[config.mk]
export PLATFORM = ihp-sg13g2
export DESIGN_NAME = correlator_readout_sequencer
export DESIGN_NICKNAME = d
export VERILOG_FILES = /design/src/rtl/correlator_readout_pkg.sv /design/src/rtl/correlator_readout_sequencer_byte_select.sv /design/src/rtl/correlator_readout_sequencer.sv
export SDC_FILE = /design/constraint.sdc
export NUM_CORES = 1
export LEC_CHECK = 0
export BUFFER_PORTS_ARGS = -buffer_cell sg13g2_buf_2
export CAP_MARGIN = 20
export CORE_MARGIN = 20
export CORE_UTILIZATION = 48
export DETAILED_ROUTE_END_ITERATION = 10
export GPL_TIMING_DRIVEN = 0
export PLACE_DENSITY_LB_ADDON = 0.25
export REMOVE_ABC_BUFFERS = 1
export SYNTH_ARGS = -nofsm -noshare
export SYNTH_HDL_FRONTEND = slang
export SYNTH_SLANG_ARGS = --single-unit
[constraint.sdc]
create_clock -name clk -period 7.97 [get_ports clk]
set_clock_uncertainty 0.15 [all_clocks]
set_input_delay 1.594 -clock clk [delete_from_list [all_inputs] [get_ports clk]]
set_output_delay 1.594 -clock clk [all_outputs]
set_load 0.02 [all_outputs]
[src/rtl/correlator_readout_pkg.sv]
// -----------------------------------------------------------------------------
// correlator_readout_pkg
// Shared types and helpers for the correlator readout sequencer.
//   readout_state_t   : frame sequencer states (CHK is only reached when the
//                       READOUT_CHECKSUM_EN build option is defined)
//   SYNC_BYTE_DEFAULT : default frame header byte
//   payload_bytes()   : payload bytes in one frame
//   bytes_per_frame() : total bytes in one frame, header to checksum
//   index_width()     : width of a byte index over n bytes (minimum 1)
//   xor_fold()        : one step of the running XOR checksum
// -----------------------------------------------------------------------------
package correlator_readout_pkg;

  typedef enum logic [2:0] {
    IDLE = 3'd0,
    HDR  = 3'd1,
    SEQ  = 3'd2,
    PAY  = 3'd3,
    CHK  = 3'd4
  } readout_state_t;

  localparam logic [7:0] SYNC_BYTE_DEFAULT = 8'hA5;

  function automatic int payload_bytes(input int word_width, input int num_words);
    return num_words * (word_width / 32'sd8);
  endfunction

  function automatic int bytes_per_frame(input int word_width, input int num_words,
                                         input bit with_checksum);
    return 32'sd2 + payload_bytes(word_width, num_words) + (with_checksum ? 32'sd1 : 32'sd0);
  endfunction

  function automatic int index_width(input int n);
    return (n > 32'sd1) ? $clog2(n) : 32'sd1;
  endfunction

  function automatic logic [7:0] xor_fold(input logic [7:0] acc, input logic [7:0] data);
    return acc ^ data;
  endfunction

endpackage

[src/rtl/correlator_readout_sequencer_byte_select.sv]
// -----------------------------------------------------------------------------
// readout_byte_select
// Combinational payload byte mux. Byte idx of the frame is byte
// (idx mod WORD_WIDTH/8) of word (idx / (WORD_WIDTH/8)); word 0 goes first and
// bytes within a word go out least significant first. Out-of-range indices
// return 8'h00.
// Ports:
//   buffer   in  NUM_WORDS*WORD_WIDTH  latched snapshot
//   idx      in  IDX_W                 payload byte index
//   byte_out out 8                     selected byte
// -----------------------------------------------------------------------------
module readout_byte_select
  import correlator_readout_pkg::*;
#(
  parameter int WORD_WIDTH = 8,
  parameter int NUM_WORDS  = 36,
  parameter int IDX_W      = index_width(payload_bytes(WORD_WIDTH, NUM_WORDS))
) (
  input  logic [NUM_WORDS*WORD_WIDTH-1:0] buffer,
  input  logic [IDX_W-1:0]                idx,
  output logic [7:0]                      byte_out
);

  localparam int BPW    = WORD_WIDTH / 8;
  localparam int NBYTES = BPW * NUM_WORDS;

  logic [7:0] bytes_s [NBYTES];

  // Unpack the snapshot into a flat byte array in transmit order.
  for (genvar w = 0; w < NUM_WORDS; w++) begin : g_word
    for (genvar b = 0; b < BPW; b++) begin : g_byte
      assign bytes_s[w*BPW + b] = buffer[w*WORD_WIDTH + b*8 +: 8];
    end
  end

  // Select the indexed byte; indices past the payload read as zero.
  always_comb begin
    byte_out = 8'h00;
    if (32'(idx) < 32'(NBYTES)) begin
      byte_out = bytes_s[idx];
    end else begin
      byte_out = 8'h00;
    end
  end

endmodule

[src/rtl/correlator_readout_sequencer.sv]
// -----------------------------------------------------------------------------
// correlator_readout_sequencer
// Frames one correlator/counter snapshot into a byte stream for the UART TX:
// sync byte, sequence number, payload bytes (word 0 first, little-endian within
// a word) and, when the READOUT_CHECKSUM_EN macro is defined, an 8-bit XOR
// checksum over the sequence and payload bytes. Without the macro the frame
// ends on the last payload byte and no checksum register exists.
// Ports:
//   clk               in   system clock
//   reset_correlator  in   asynchronous, active-high reset
//   frame_data        in   snapshot payload, word k at [k*WORD_WIDTH +: WORD_WIDTH]
//   frame_valid       in   one-cycle strobe: frame_data valid
//   transmit_enable   in   permits accepting new frames
//   tx_ready          in   UART TX can take a byte
//   tx_byte           out  byte to transmit (registered)
//   tx_valid          out  tx_byte valid (registered)
//   busy              out  frame latched or in transmission
//   overrun           out  sticky: frame_valid seen while busy
//   frame_seq         out  sequence number of the last accepted frame
// -----------------------------------------------------------------------------
module correlator_readout_sequencer
  import correlator_readout_pkg::*;
#(
  parameter int         WORD_WIDTH = 8,
  parameter int         NUM_WORDS  = 36,
  parameter logic [7:0] SYNC_BYTE  = SYNC_BYTE_DEFAULT,
  parameter int         SEQ_WIDTH  = 8
) (
  input  logic                            clk,
  input  logic                            reset_correlator,
  input  logic [NUM_WORDS*WORD_WIDTH-1:0] frame_data,
  input  logic                            frame_valid,
  input  logic                            transmit_enable,
  input  logic                            tx_ready,
  output logic [7:0]                      tx_byte,
  output logic                            tx_valid,
  output logic                            busy,
  output logic                            overrun,
  output logic [SEQ_WIDTH-1:0]            frame_seq
);

  localparam int             NBYTES   = payload_bytes(WORD_WIDTH, NUM_WORDS);
  localparam int             IDX_W    = index_width(NBYTES);
  localparam logic [IDX_W-1:0] LAST_IDX = IDX_W'(NBYTES - 1);

  readout_state_t                  state_r;
  logic [IDX_W-1:0]                idx_r;
  logic [NUM_WORDS*WORD_WIDTH-1:0] buffer_r;
  logic [IDX_W-1:0]                sel_idx_s;
  logic [7:0]                      sel_byte_s;
  logic                            xfer_s;
`ifdef READOUT_CHECKSUM_EN
  logic [7:0]                      chk_r;
`endif

  assign xfer_s = tx_valid & tx_ready;

  // tx_byte is registered, so the mux looks one byte ahead: payload byte 0
  // while the sequence byte is on the wire, otherwise the byte after idx_r.
  always_comb begin
    sel_idx_s = {IDX_W{1'b0}};
    if (state_r == SEQ) begin
      sel_idx_s = {IDX_W{1'b0}};
    end else begin
      sel_idx_s = idx_r + 1'b1;
    end
  end

  readout_byte_select #(
    .WORD_WIDTH (WORD_WIDTH),
    .NUM_WORDS  (NUM_WORDS),
    .IDX_W      (IDX_W)
  ) u_byte_select (
    .buffer   (buffer_r),
    .idx      (sel_idx_s),
    .byte_out (sel_byte_s)
  );

  // Frame sequencer: accept, header, sequence, payload, optional checksum.
  always_ff @(posedge clk or posedge reset_correlator) begin
    if (reset_correlator) begin
      state_r   <= IDLE;
      tx_valid  <= 1'b0;
      tx_byte   <= 8'h00;
      busy      <= 1'b0;
      overrun   <= 1'b0;
      frame_seq <= {SEQ_WIDTH{1'b1}};
      idx_r     <= {IDX_W{1'b0}};
      buffer_r  <= {(NUM_WORDS*WORD_WIDTH){1'b0}};
`ifdef READOUT_CHECKSUM_EN
      chk_r     <= 8'h00;
`endif
    end else begin
      // A frame offered while one is held is dropped; remember that it happened.
      if (frame_valid && busy) begin
        overrun <= 1'b1;
      end

      case (state_r)
        IDLE: begin
          if (frame_valid && transmit_enable) begin
            buffer_r  <= frame_data;
            frame_seq <= frame_seq + 1'b1;
            idx_r     <= {IDX_W{1'b0}};
            state_r   <= HDR;
            tx_valid  <= 1'b1;
            tx_byte   <= SYNC_BYTE;
            busy      <= 1'b1;
`ifdef READOUT_CHECKSUM_EN
            chk_r     <= 8'h00;
`endif
          end
        end

        HDR: begin
          if (xfer_s) begin
            state_r <= SEQ;
            tx_byte <= 8'(frame_seq);
          end
        end

        SEQ: begin
          if (xfer_s) begin
            state_r <= PAY;
            idx_r   <= {IDX_W{1'b0}};
            tx_byte <= sel_byte_s;
`ifdef READOUT_CHECKSUM_EN
            chk_r   <= xor_fold(chk_r, tx_byte);
`endif
          end
        end

        PAY: begin
          if (xfer_s) begin
`ifdef READOUT_CHECKSUM_EN
            chk_r <= xor_fold(chk_r, tx_byte);
`endif
            if (idx_r == LAST_IDX) begin
`ifdef READOUT_CHECKSUM_EN
              // The checksum byte includes the payload byte leaving now.
              state_r <= CHK;
              tx_byte <= xor_fold(chk_r, tx_byte);
`else
              state_r  <= IDLE;
              tx_valid <= 1'b0;
              tx_byte  <= 8'h00;
              busy     <= 1'b0;
`endif
            end else begin
              idx_r   <= idx_r + 1'b1;
              tx_byte <= sel_byte_s;
            end
          end
        end

`ifdef READOUT_CHECKSUM_EN
        CHK: begin
          if (xfer_s) begin
            state_r  <= IDLE;
            tx_valid <= 1'b0;
            tx_byte  <= 8'h00;
            busy     <= 1'b0;
          end
        end
`endif

        default: begin
          state_r  <= IDLE;
          tx_valid <= 1'b0;
          tx_byte  <= 8'h00;
          busy     <= 1'b0;
        end
      endcase
    end
  end

endmodule

## Word level (Yosys, flattened, before mapping)

Cells that the tools add are included.

- Register bits: 315
- Input bits: 293
- Word-level logic and storage cells: 60

- Add/subtract/negate cells: 2
- Magnitude comparators: 2
- Eq/ne operators: 10
- Muxes and demuxes: 26
- Bitwise operators: 3
- Reduce and logical (&&, ||, !) cells: 10

Operators by type and width:

| operator | count |
|---|---|
| 2-to-1 mux 8 bit | 8 |
| binary-select mux 8 bit (select 6 bit) | 1 |
| one-hot mux 8 bit (4 select lines) | 1 |
| 2-to-1 mux 6 bit | 5 |
| one-hot mux 6 bit (3 select lines) | 1 |
| 2-to-1 mux 3 bit | 5 |
| inequality test 2 bit, second input constant | 6 |
| one-hot mux 3 bit (4 select lines) | 1 |
| AND reduction 5 bit | 2 |
| adder 8 x 1 -> 8 bit, second input constant | 1 |
| AND reduction 4 bit | 2 |
| greater-or-equal comparator 7 bit, second input constant | 1 |
| inverter 6 -> 7 bit | 1 |
| adder 6 x 1 -> 6 bit, second input constant | 1 |
| equality test 3 x 2 -> 1 bit, second input constant | 2 |
| equality test 6 bit, second input constant | 1 |
| < comparator 6 bit, second input constant | 1 |
| equality test 3 x 1 -> 1 bit, second input constant | 1 |
| zero test 3 bit | 1 |
| 2-to-1 mux 1 bit | 3 |
| one-hot mux 1 bit (3 select lines) | 1 |
| nonzero test 3 bit | 1 |
| logical AND 1 bit | 2 |
| AND reduction 2 bit | 1 |
| 3 further kinds | 3 |

## Longest topological paths before layout

Gate-level depths: netlist (run 1).

- Depth after elaboration: 10
- Mapped depth: 11
- Depth with buffers taken out: 7

## Hierarchy

From an unflattened synthesis (run 1), not the netlist that was laid out.

- Cells, all modules: 1,028
- Area total of the unflattened synthesis: 27,966.4 µm²

By module, submodules not included:

| module | instances | cells an instance | area an instance (µm²) | seq. area each (µm²) |
|---|---|---|---|---|
| correlator_readout_sequencer | 1 | 780 | 23,372.8 | 15,382.5 |
| readout_byte_select | 1 | 248 | 4,593.6 | 0.0 |

## Worst setup path before layout (run 1)

Ideal clock, no wire load.

- Kind: input -> register
- Start: input port transmit_enable
- End: register frame_seq[7]
- Library setup time: 0.123 ns
- Arrival: 2.418 ns
- Path slack: 5.280 ns
- Stages on the path: 7
- Cells stage by stage: nand3b_1 > nand2b_2 > nor4_2 > and2_1 > and2_1 > nand2_1 > xnor2_1

- Longest elaborated chain between the ends: 2

Ends and longest elaborated chain:

| what | RTL line | source |
|---|---|---|
| start, declared | correlator_readout_sequencer.sv:33 | `input logic transmit_enable,` |
| logical AND 1 bit | correlator_readout_sequencer.sv:101 | `if (frame_valid && transmit_enable) begin` |
| AND reduction 2 bit (no source line) | n/a |  |
| end signal, assigned | correlator_readout_sequencer.sv:87 | `frame_seq <= {SEQ_WIDTH{1'b1}};` |
| end signal, assigned | correlator_readout_sequencer.sv:103 | `frame_seq <= frame_seq + 1'b1;` |
| end, declared | correlator_readout_sequencer.sv:39 | `output logic [SEQ_WIDTH-1:0] frame_seq` |

Every way passes these cells.
A chain may end at the register's enable or synchronous reset.

## Worst setup path in the final report (run 1)

- Start: input port frame_valid
- End: register buffer_r[82]

- Longest elaborated chain between the ends: 2

Ends and longest elaborated chain:

| what | RTL line | source |
|---|---|---|
| start, declared | correlator_readout_sequencer.sv:32 | `input logic frame_valid,` |
| logical AND 1 bit | correlator_readout_sequencer.sv:101 |  |
| AND reduction 2 bit (no source line) | n/a |  |
| end signal, assigned | correlator_readout_sequencer.sv:89 | `buffer_r <= {(NUM_WORDS*WORD_WIDTH){1'b0}};` |
| end signal, assigned | correlator_readout_sequencer.sv:102 | `buffer_r <= frame_data;` |
| end, declared | correlator_readout_sequencer.sv:48 | `logic [NUM_WORDS*WORD_WIDTH-1:0] buffer_r;` |

Every way passes these cells.

==> results of run 1 <==
[sequential cells by signal (all words and copies together) (netlist names)]
signal / cells
buffer_r: 288
busy: 1
frame_seq: 8
idx_r: 6
overrun: 1
state_r: 2
tx_byte: 8
[power breakdown]
part	switching (W)	total [W]	internal (W)
clock network	0.000467	0.00130	0.000828
registers	0.0000589	0.00241	0.00235
logic	0.000332	0.000597	0.000265
[per-stage QoR]
stage / power (W) / hold WS, ps / util [%] / setup WS [ps]
after floorplan: 0.002812 / 121.7 / - / -4211
after global placement: 0.003066 / 121.5 / 52.60 / -8182
after detailed placement: 0.003021 / 126.0 / 55.17 / 4402
after CTS: 0.004304 / 134.0 / 58.85 / 4752
after global routing: 0.004427 / 148.0 / 58.85 / 4591
final: 0.004305 / 132.0 / 58.85 / 4753
[final timing paths]
| check | startpoint | cells past startpoint | endpoint | slack, ps |
|---|---|---|---|---|
| max | frame_valid | 9 | buffer_r[82] | 4750 |
| min | overrun | 1 | overrun | 130 |
| max reg2reg | idx_r[1] | 13 | tx_byte[4] | 4860 |
| min reg2reg | overrun | 1 | overrun | 130 |
| max in group asynchronous | reset_correlator | 8 | buffer_r[109] | 4990 |
| min in group asynchronous | reset_correlator | 4 | buffer_r[89] | 1780 |
[area by class of cell]
| type | instances | area [um2] | area share [%] |
|---|---|---|---|
| sequential | 314 | 15380 | 46.47 |
| multi-input combinational | 873 | 11160 | 33.70 |
| timing repair buffer | 510 | 4266 | 12.89 |
| clock buffer | 50 | 2072 | 6.260 |
| inverter | 41 | 225.0 | 0.6797 |
[metal layers]
layer	track usage [%]	vias up	wire (um)	part of all wire, %
Metal5	0	-	0	0
Metal4	0.1314	0	2270	3.1
Metal3	19.59	267	33620	46
Metal2	28.85	5830	37210	51
Metal1	-	5932	-	-
[placed cells by master, fill, tap and decap left out, types with 3 or more instances in the layout]
cell	count
xor2_1	3
nor4_1	8
and3_1	4
o21ai_1	139
mux2_1	305
and2_1	9
a21oi_1	31
nand2_1	57
nor2_2	4
nor2b_1	17
and4_1	3
inv_1	40
nor3_1	32
a22oi_1	25
buf_8	9
a221oi_1	26
nand4_1	6
nand2b_1	34
nand3_1	49
or3_1	8
nor2_1	60
nand3b_1	8
mux4_1	7
xnor2_1	12
buf_2	311
dfrbpq_1	314
buf_16	41
buf_1	199
or2_1	5
a21o_1	14
[kinds of logic (layout without fill, tap and decap cells)]
family                    after synthesis  count (layout)  synth area share, %
muxes                                 312             312                20.90
DFF                                   314             314                55.43
and+or+nand+nor                       311             311                9.977
xor gates and xnor gates               15              15               0.7846
buffers and inverters                 142             601                4.368
AOI/OAI and AO/OA                     235             235                8.536
==> impl_metrics.toml, run 1 <==
[status]
status = "completed"

[setup_path]
crit_path_frequent_cell = "buf_1"
cp_slowest_stage_delay_ps = 260
path_max_fanout = 8
cp_slowest_cell = "buf_1"
crit_path_end_kind = "register"
crit_buf_inv = 6
startpoint_type = "input port"
cp_data_required_time_ps = 8010
crit_family = "buffers and inverters"
worstSetupPathType = "in -> reg"
crit_arrival_ps = 3260
crit_chain = "buf_2, nand3b_1, nor2_1, buf_1, buf_1, buf_1, buf_1, buf_1, mux2_1"

[finish]
layout.nets = 2082
fin_area_um2 = 33100
drive_gt1_share_pct = 20.81
stdcell_count = 1788
antenna_cells = 0
area_growth_pct = 19.28
fillers = 2845

[detailed_routing]
drt_wl_total_um = 73090
postRouteAntennaNets = 0
routedWlPerCell_um = 40.88
first_pass_iters = 4
drt_iter0_markers = 582
vias = 12029
drc = 0
via_per_inst = 6.728

[place]
post-dp-hpwl_um = 58620
dp.cells = 1738
io_buffers = 311
gp_congestion = 0.5644
postPlaceCellArea_um2 = 31030

[worst_hold_path]
hold_class = "reg -> reg"

[floorplan]
die_x_um = 280.4
die_y_um = 280.4
rows = 62
start_util_pct = 49.34
io_pins = 312
core_um2 = 56250
nWellTaps = 0
die-area_um2 = 78650

[global_route]
gr-usage-all-layers_pct = 11.92
grt_max_degree = 9
grt_overflow = 0
first_global_vias = 12711
grt_pass1_wl_um = 104000
antenna_found_initial = 0

[synth]
synth_flop_cell = "dfrbpq_1"
netlist_top_cells_count = "314 x dfrbpq_1, 305 x mux2_1, 139 x o21ai_1"
yosysSeqAreaShare_pct = 55.43
synth.cell_area_um2 = 27750
syn_area_per_cell_um2 = 20.88
yosysMostFrequentCell = "dfrbpq_1"
synthTopCellsByArea = "dfrbpq_1 55%, mux2_1 20%, o21ai_1 4.5%"
synth-seq-cells = 314
synth_top_area_cell = "dfrbpq_1"
yosysUniqueCellTypes = 38
syn_inst = 1329
yosysWarningCount = 1
synth_top_area_share_pct = 55.43

[timing]
finalHoldViolations = 0
fmax_mhz = 310.8
drv_slew = 0
setup_viol = 0
worst_pin_slew_ps = 624.3
drv_fanout = 0
layout_min_cycle_time_ps = 3217
period_share_pct = 40.36
fin_tns_setup_ps = 0
slew_headroom_pct = 75.10
rsz0062_at_grt = "false"

[power]
power_density_nw_per_um2 = 130.0
p_leak_nw = 1674
ir_drop_mv = 1.808

[clock_tree]
clock_sinks = 314
cts_made_buffers = 49
clock_latency_ps = 310
root_buffer = "buf_8"
cts_resized = 0
clk_pin_slew_ps = 30
htree_levels = 3
tritoncts = "done"
clockBufferDepth = 3
cts_hold_buf = 0
cts_setup_buffers = 0

[run]
maxCapViolCount = 0
Note: power is estimated with default switching activity, not from simulation.
==> run 2: changes to the inputs <==
- clock period: 7.97 -> 2.7 ns (I/O delays scaled with it)
==> run 2 against run 1 <==
Via count decreased by 0.47%. Power grew to 3.0 times the previous value. Register-to-register slack lost 4700 ps. Sequential power grew to 3.0 times the previous value. Clock power increased to 2.9 times the previous value. Worst setup slack got worse by 4600 ps. Worst hold slack about the same. Combinational power grew to 3.0 times the previous value. Die area did not move. Critical path type is now reg -> reg. Critical endpoint is now tx_byte[4]. Largest cell class unchanged. Largest power group unchanged.
==> impl_metrics.toml, run 2 (synthesized netlist as in run 1, its figures left out) <==
[timing]
period_share_pct = 95.16
fmax_mhz = 389.2
fin_tns_setup_ps = 0
finalHoldViolations = 0
setup_viol = 0
layout_min_cycle_time_ps = 2569
drv_slew = 0
rsz0062_at_grt = "false"
worst_pin_slew_ps = 608.5
slew_headroom_pct = 75.73
drv_fanout = 0

[detailed_routing]
wl_metal2_um = 37430
drt_iter0_markers = 571
drt_wl_total_um = 73000
postRouteAntennaNets = 0
via_per_inst = 6.688
wl_metal4_um = 2086
vias = 11972
wl_metal3_um = 33490
drc = 0
first_pass_iters = 4
routedWlPerCell_um = 40.78

[setup_path]
cp-startpoint = "state_r[1]"
path_max_fanout = 8
crit_arrival_ps = 2600
startpoint_type = "register"
crit_path_end_kind = "register"
r2r_slack_ps = 130
r2r-start = "state_r[1]"
worstSetupPathType = "reg -> reg"
cp_data_required_time_ps = 2730

[floorplan]
die_y_um = 280.4
die-area_um2 = 78650
start_util_pct = 49.34
nWellTaps = 0
io_pins = 312
core_um2 = 56250
rows = 62
die_x_um = 280.4

[power]
power_density_nw_per_um2 = 383.3
ir_drop_mv = 5.330
p_leak_nw = 1671

[clock_tree]
root_buffer = "buf_8"
tritoncts = "done"
clockBufferDepth = 3
clock_latency_ps = 310
cts_made_buffers = 49
clock_sinks = 314
htree_levels = 3
cts_hold_buf = 0
clk_pin_slew_ps = 30

[worst_hold_path]
hold_class = "reg -> reg"
hp-start = "overrun"

[status]
status = "completed"

[place]
postPlaceCellArea_um2 = 31030
gp_congestion = 0.5644
io_buffers = 311
post-dp-hpwl_um = 58620

[global_route]
first_global_vias = 12718
grt_overflow = 0
grt_pass1_wl_um = 104000
gr-usage-all-layers_pct = 11.92
antenna_found_initial = 0
grt_max_degree = 9

[finish]
largest_reg_flops = 288
final_common_cell = "buf_2"
area_growth_pct = 19.59
max_flop_register = "buffer_r"
fillers = 2845
fin_area_um2 = 33190
reg_top3 = "buffer_r (288), frame_seq (8), tx_byte (8)"
antenna_cells = 0
layout_common_cells = "336 x buf_2, 314 x dfrbpq_1, 305 x mux2_1"
drive_gt1_share_pct = 22.46
layout.nets = 2084

[run]
maxCapViolCount = 0
==> run 2: changes by cell type in the layout (fill, tap and decap cells not counted), sizes merged <==
| cell | delta |
|---|---|
| buf | +2 |
==> run 2: critical path: stages (launching register included) <==
cell	delay, ps
dfrbpq_1	180
buf_1	150
nor2b_2	120
buf_1	120
buf_2	140
buf_2	140
buf_2	150
nor2_2	160
buf_2	190
mux2_1	190
a221oi_1	250
a21oi_1	120
o21ai_1	250
a221oi_1	120
==> run 2: area by class of cell <==
cell class / count / area, um2 / area share, %
multi-input combinational: 873 / 11170 / 33.65
sequential: 314 / 15380 / 46.35
clock buffer: 50 / 2072 / 6.243
inverter: 41 / 225.0 / 0.6779
timing repair buffer: 512 / 4340 / 13.08
==> run 2: worst paths after layout <==
kind / to / cells past startpoint
hold reg to reg: overrun / 1
setup / recovery: tx_byte[4] / 13
hold / removal: overrun / 1
min in group asynchronous: buffer_r[89] / 4
setup reg to reg: tx_byte[4] / 13
max in group asynchronous: buffer_r[229] / 8
==> run 2: routing by layer <==
metal | GRT usage, % | up-vias | share of wire, %
Metal3 | 19.54 | 276 | 46
Metal1 | - | 5933 | -
Metal4 | 0.1314 | 3 | 2.9
Metal2 | 28.91 | 5760 | 51
Metal5 | 0 | - | 0.0055
==> run 2: timing repair <==
| item | 4_1_cts | 5_1_grt |
|---|---|---|
| cloned | 0 | 0 |
| pin swaps | 3 | 5 |
| endpoints found under the setup margin | 8 | 7 |
| gates resized for setup | 11 | 21 |
| endpoints found under the hold margin | 0 | 0 |
| setup buffers | 2 | 0 |
==> run 2: through the flow <==
| step | setup slack (ps) | power [W] | instances | utilization, % | hold slack, ps |
|---|---|---|---|---|---|
| finish | 130.7 | 0.01272 | 1790 | 59.00 | 132.0 |
| global route | 5.279 | 0.01309 | 1790 | 59.00 | 148.0 |
| CTS | 12.40 | 0.01271 | 1790 | 58.92 | 134.0 |
| detailed placement | -476.8 | 0.008917 | 1738 | 55.17 | 126.0 |
| global placement | -12400 | 0.009049 | 1539 | 52.60 | 121.5 |
| floorplan | -8427 | 0.008301 | 1228 | - | 121.7 |
==> run 2: power by group <==
group	internal (W)	switching [W]
clock	0.00244	0.00138
sequential	0.00695	0.000174
combinational	0.000798	0.000980
total	0.0102	0.00253
==> run 3: changes to the inputs <==
==> constraint.sdc (replaced) <==
create_clock -name clk -period 2.67 [get_ports clk]
set_clock_uncertainty 0.15 [all_clocks]
set_input_delay 0.1335 -clock clk [delete_from_list [all_inputs] [get_ports clk]]
set_output_delay 0.1335 -clock clk [all_outputs]
set_load 0.02 [all_outputs]
==> run 3 against run 2 <==
Via count increased by 14%. Clock power is 1% higher. Sequential power is 1% higher. Critical path type unchanged.
==> impl_metrics.toml, run 3 (synthesized netlist as in run 1, its figures left out) <==
[setup_path]
crit_path_frequent_cell = "buf_2"
cp_slowest_stage_delay_ps = 260
worstSetupPathType = "reg -> reg"
startpoint_type = "register"
crit_family = "buffers and inverters"
cp_data_required_time_ps = 2690
crit_arrival_ps = 2560
crit_chain = "buf_1, nor2b_2, buf_1, buf_2, buf_2, buf_2, nor2_2, buf_4, mux2_1, a221oi_1, a21oi_1, o21ai_1, a221oi_1"
path_max_fanout = 8
cp_slowest_cell = "o21ai_1"
crit_buf_inv = 6
crit_path_end_kind = "register"

[timing]
rsz0062_at_grt = "false"
hold_slack_ps = 124.3
slew_headroom_pct = 74.90
drv_fanout = 0
layout_min_cycle_time_ps = 2541
fmax_mhz = 393.5
finalWorstSetupSlack_ps = 128.6
fin_tns_setup_ps = 0
finalHoldViolations = 0
drv_slew = 0
setup_viol = 0
worst_pin_slew_ps = 629.3
period_share_pct = 95.19

[global_route]
first_global_vias = 14095
grt_pass1_wl_um = 116800
grt_max_degree = 9
gr-usage-all-layers_pct = 13.34
antenna_found_initial = 0
grt_overflow = 0

[clock_tree]
tritoncts = "done"
root_buffer = "buf_8"
htree_levels = 3
clk_pin_slew_ps = 30
clock_latency_ps = 310
clock_sinks = 314
cts_made_buffers = 49
clockBufferDepth = 3

[finish]
reg_top3 = "buffer_r (288), frame_seq (8), tx_byte (8)"
final_common_cell = "buf_2"
largest_reg_flops = 288
layout.nets = 2378
fin_area_um2 = 37970
area_growth_pct = 36.82
antenna_cells = 0
fillers = 2365
drive_gt1_share_pct = 19.39
layout_common_cells = "337 x buf_2, 314 x dfrbpq_1, 305 x mux2_1"
max_flop_register = "buffer_r"

[place]
postPlaceCellArea_um2 = 31030
dp_slack_ps = -506.8
io_buffers = 311
post-dp-hpwl_um = 58620
gp_congestion = 0.5644

[floorplan]
start_util_pct = 49.34
die_y_um = 280.4
die-area_um2 = 78650
core_um2 = 56250
nWellTaps = 0
rows = 62
die_x_um = 280.4
io_pins = 312

[detailed_routing]
drt_iter0_markers = 745
routedWlPerCell_um = 39.37
vias = 13646
postRouteAntennaNets = 0
drt_wl_total_um = 82050
drc = 0
via_per_inst = 6.548
first_pass_iters = 5

[worst_hold_path]
hold_class = "in -> reg"

[power]
finalPower_w = 0.01317
p_leak_nw = 1508
ir_drop_mv = 5.647
power_density_nw_per_um2 = 346.9

[status]
status = "completed"

[run]
maxCapViolCount = 0
[run 3: where the power goes]
group	switching, W	internal (W)	total [W]
clock network	0.00140	0.00247	0.00387
logic	0.00106	0.00104	0.00209
registers	0.000181	0.00702	0.00721
total	0.00264	0.0105	0.0132
[run 3: cell type report]
| class | count | area (um2) | share of cell area (%) |
|---|---|---|---|
| flip-flops and latches | 314 | 15380 | 40.51 |
| multi-input cells | 873 | 11170 | 29.41 |
| repair buffers | 806 | 9123 | 24.03 |
| clock buffers | 50 | 2072 | 5.457 |
| inverters | 41 | 225.0 | 0.5925 |
[run 3: tightest hold or removal path: stages]
cell and delay (ps):
buf_2 80, nand3b_1 80, nand2b_2 140, nor4_2 60, xnor2_1 60
[run 3: worst paths after layout]
kind	startpoint	endpoint	slack [ps]	depth (start not counted)
worst max-delay path	state_r[1]	tx_byte[4]	130	13
worst min-delay path	transmit_enable	frame_seq[4]	120	5
worst max register to register	state_r[1]	tx_byte[4]	130	13
worst min register to register	buffer_r[75]	buffer_r[75]	150	2
max in group asynchronous	reset_correlator	buffer_r[247]	1150	8
min in group asynchronous	reset_correlator	buffer_r[89]	300	4
[run 3: metrics by stage]
step                      util, %  std cells
after floorplan                 -       1228
after global placement      52.60       1539
after detailed placement    55.17       1738
after CTS                   67.38       2081
after global routing        67.51       2084
final                       67.51       2084
[run 3: repair_timing]
| action | in CTS | in global routing |
|---|---|---|
| setup buffers | 2 | 4 |
| resized for setup | 13 | 20 |
| pin swaps | 3 | 6 |
| hold buffers | 291 | 0 |
| hold endpoints to repair | 292 | 0 |
| endpoints found under the setup margin | 8 | 8 |
[run 3: routing by layer]
metal	global-route usage (%)	vias to the layer above	routed length [um]
Metal1	-	6521	-
Metal2	34.17	6698	43290
Metal3	20.15	423	35010
Metal4	0.5145	4	3702
Metal5	0	-	36
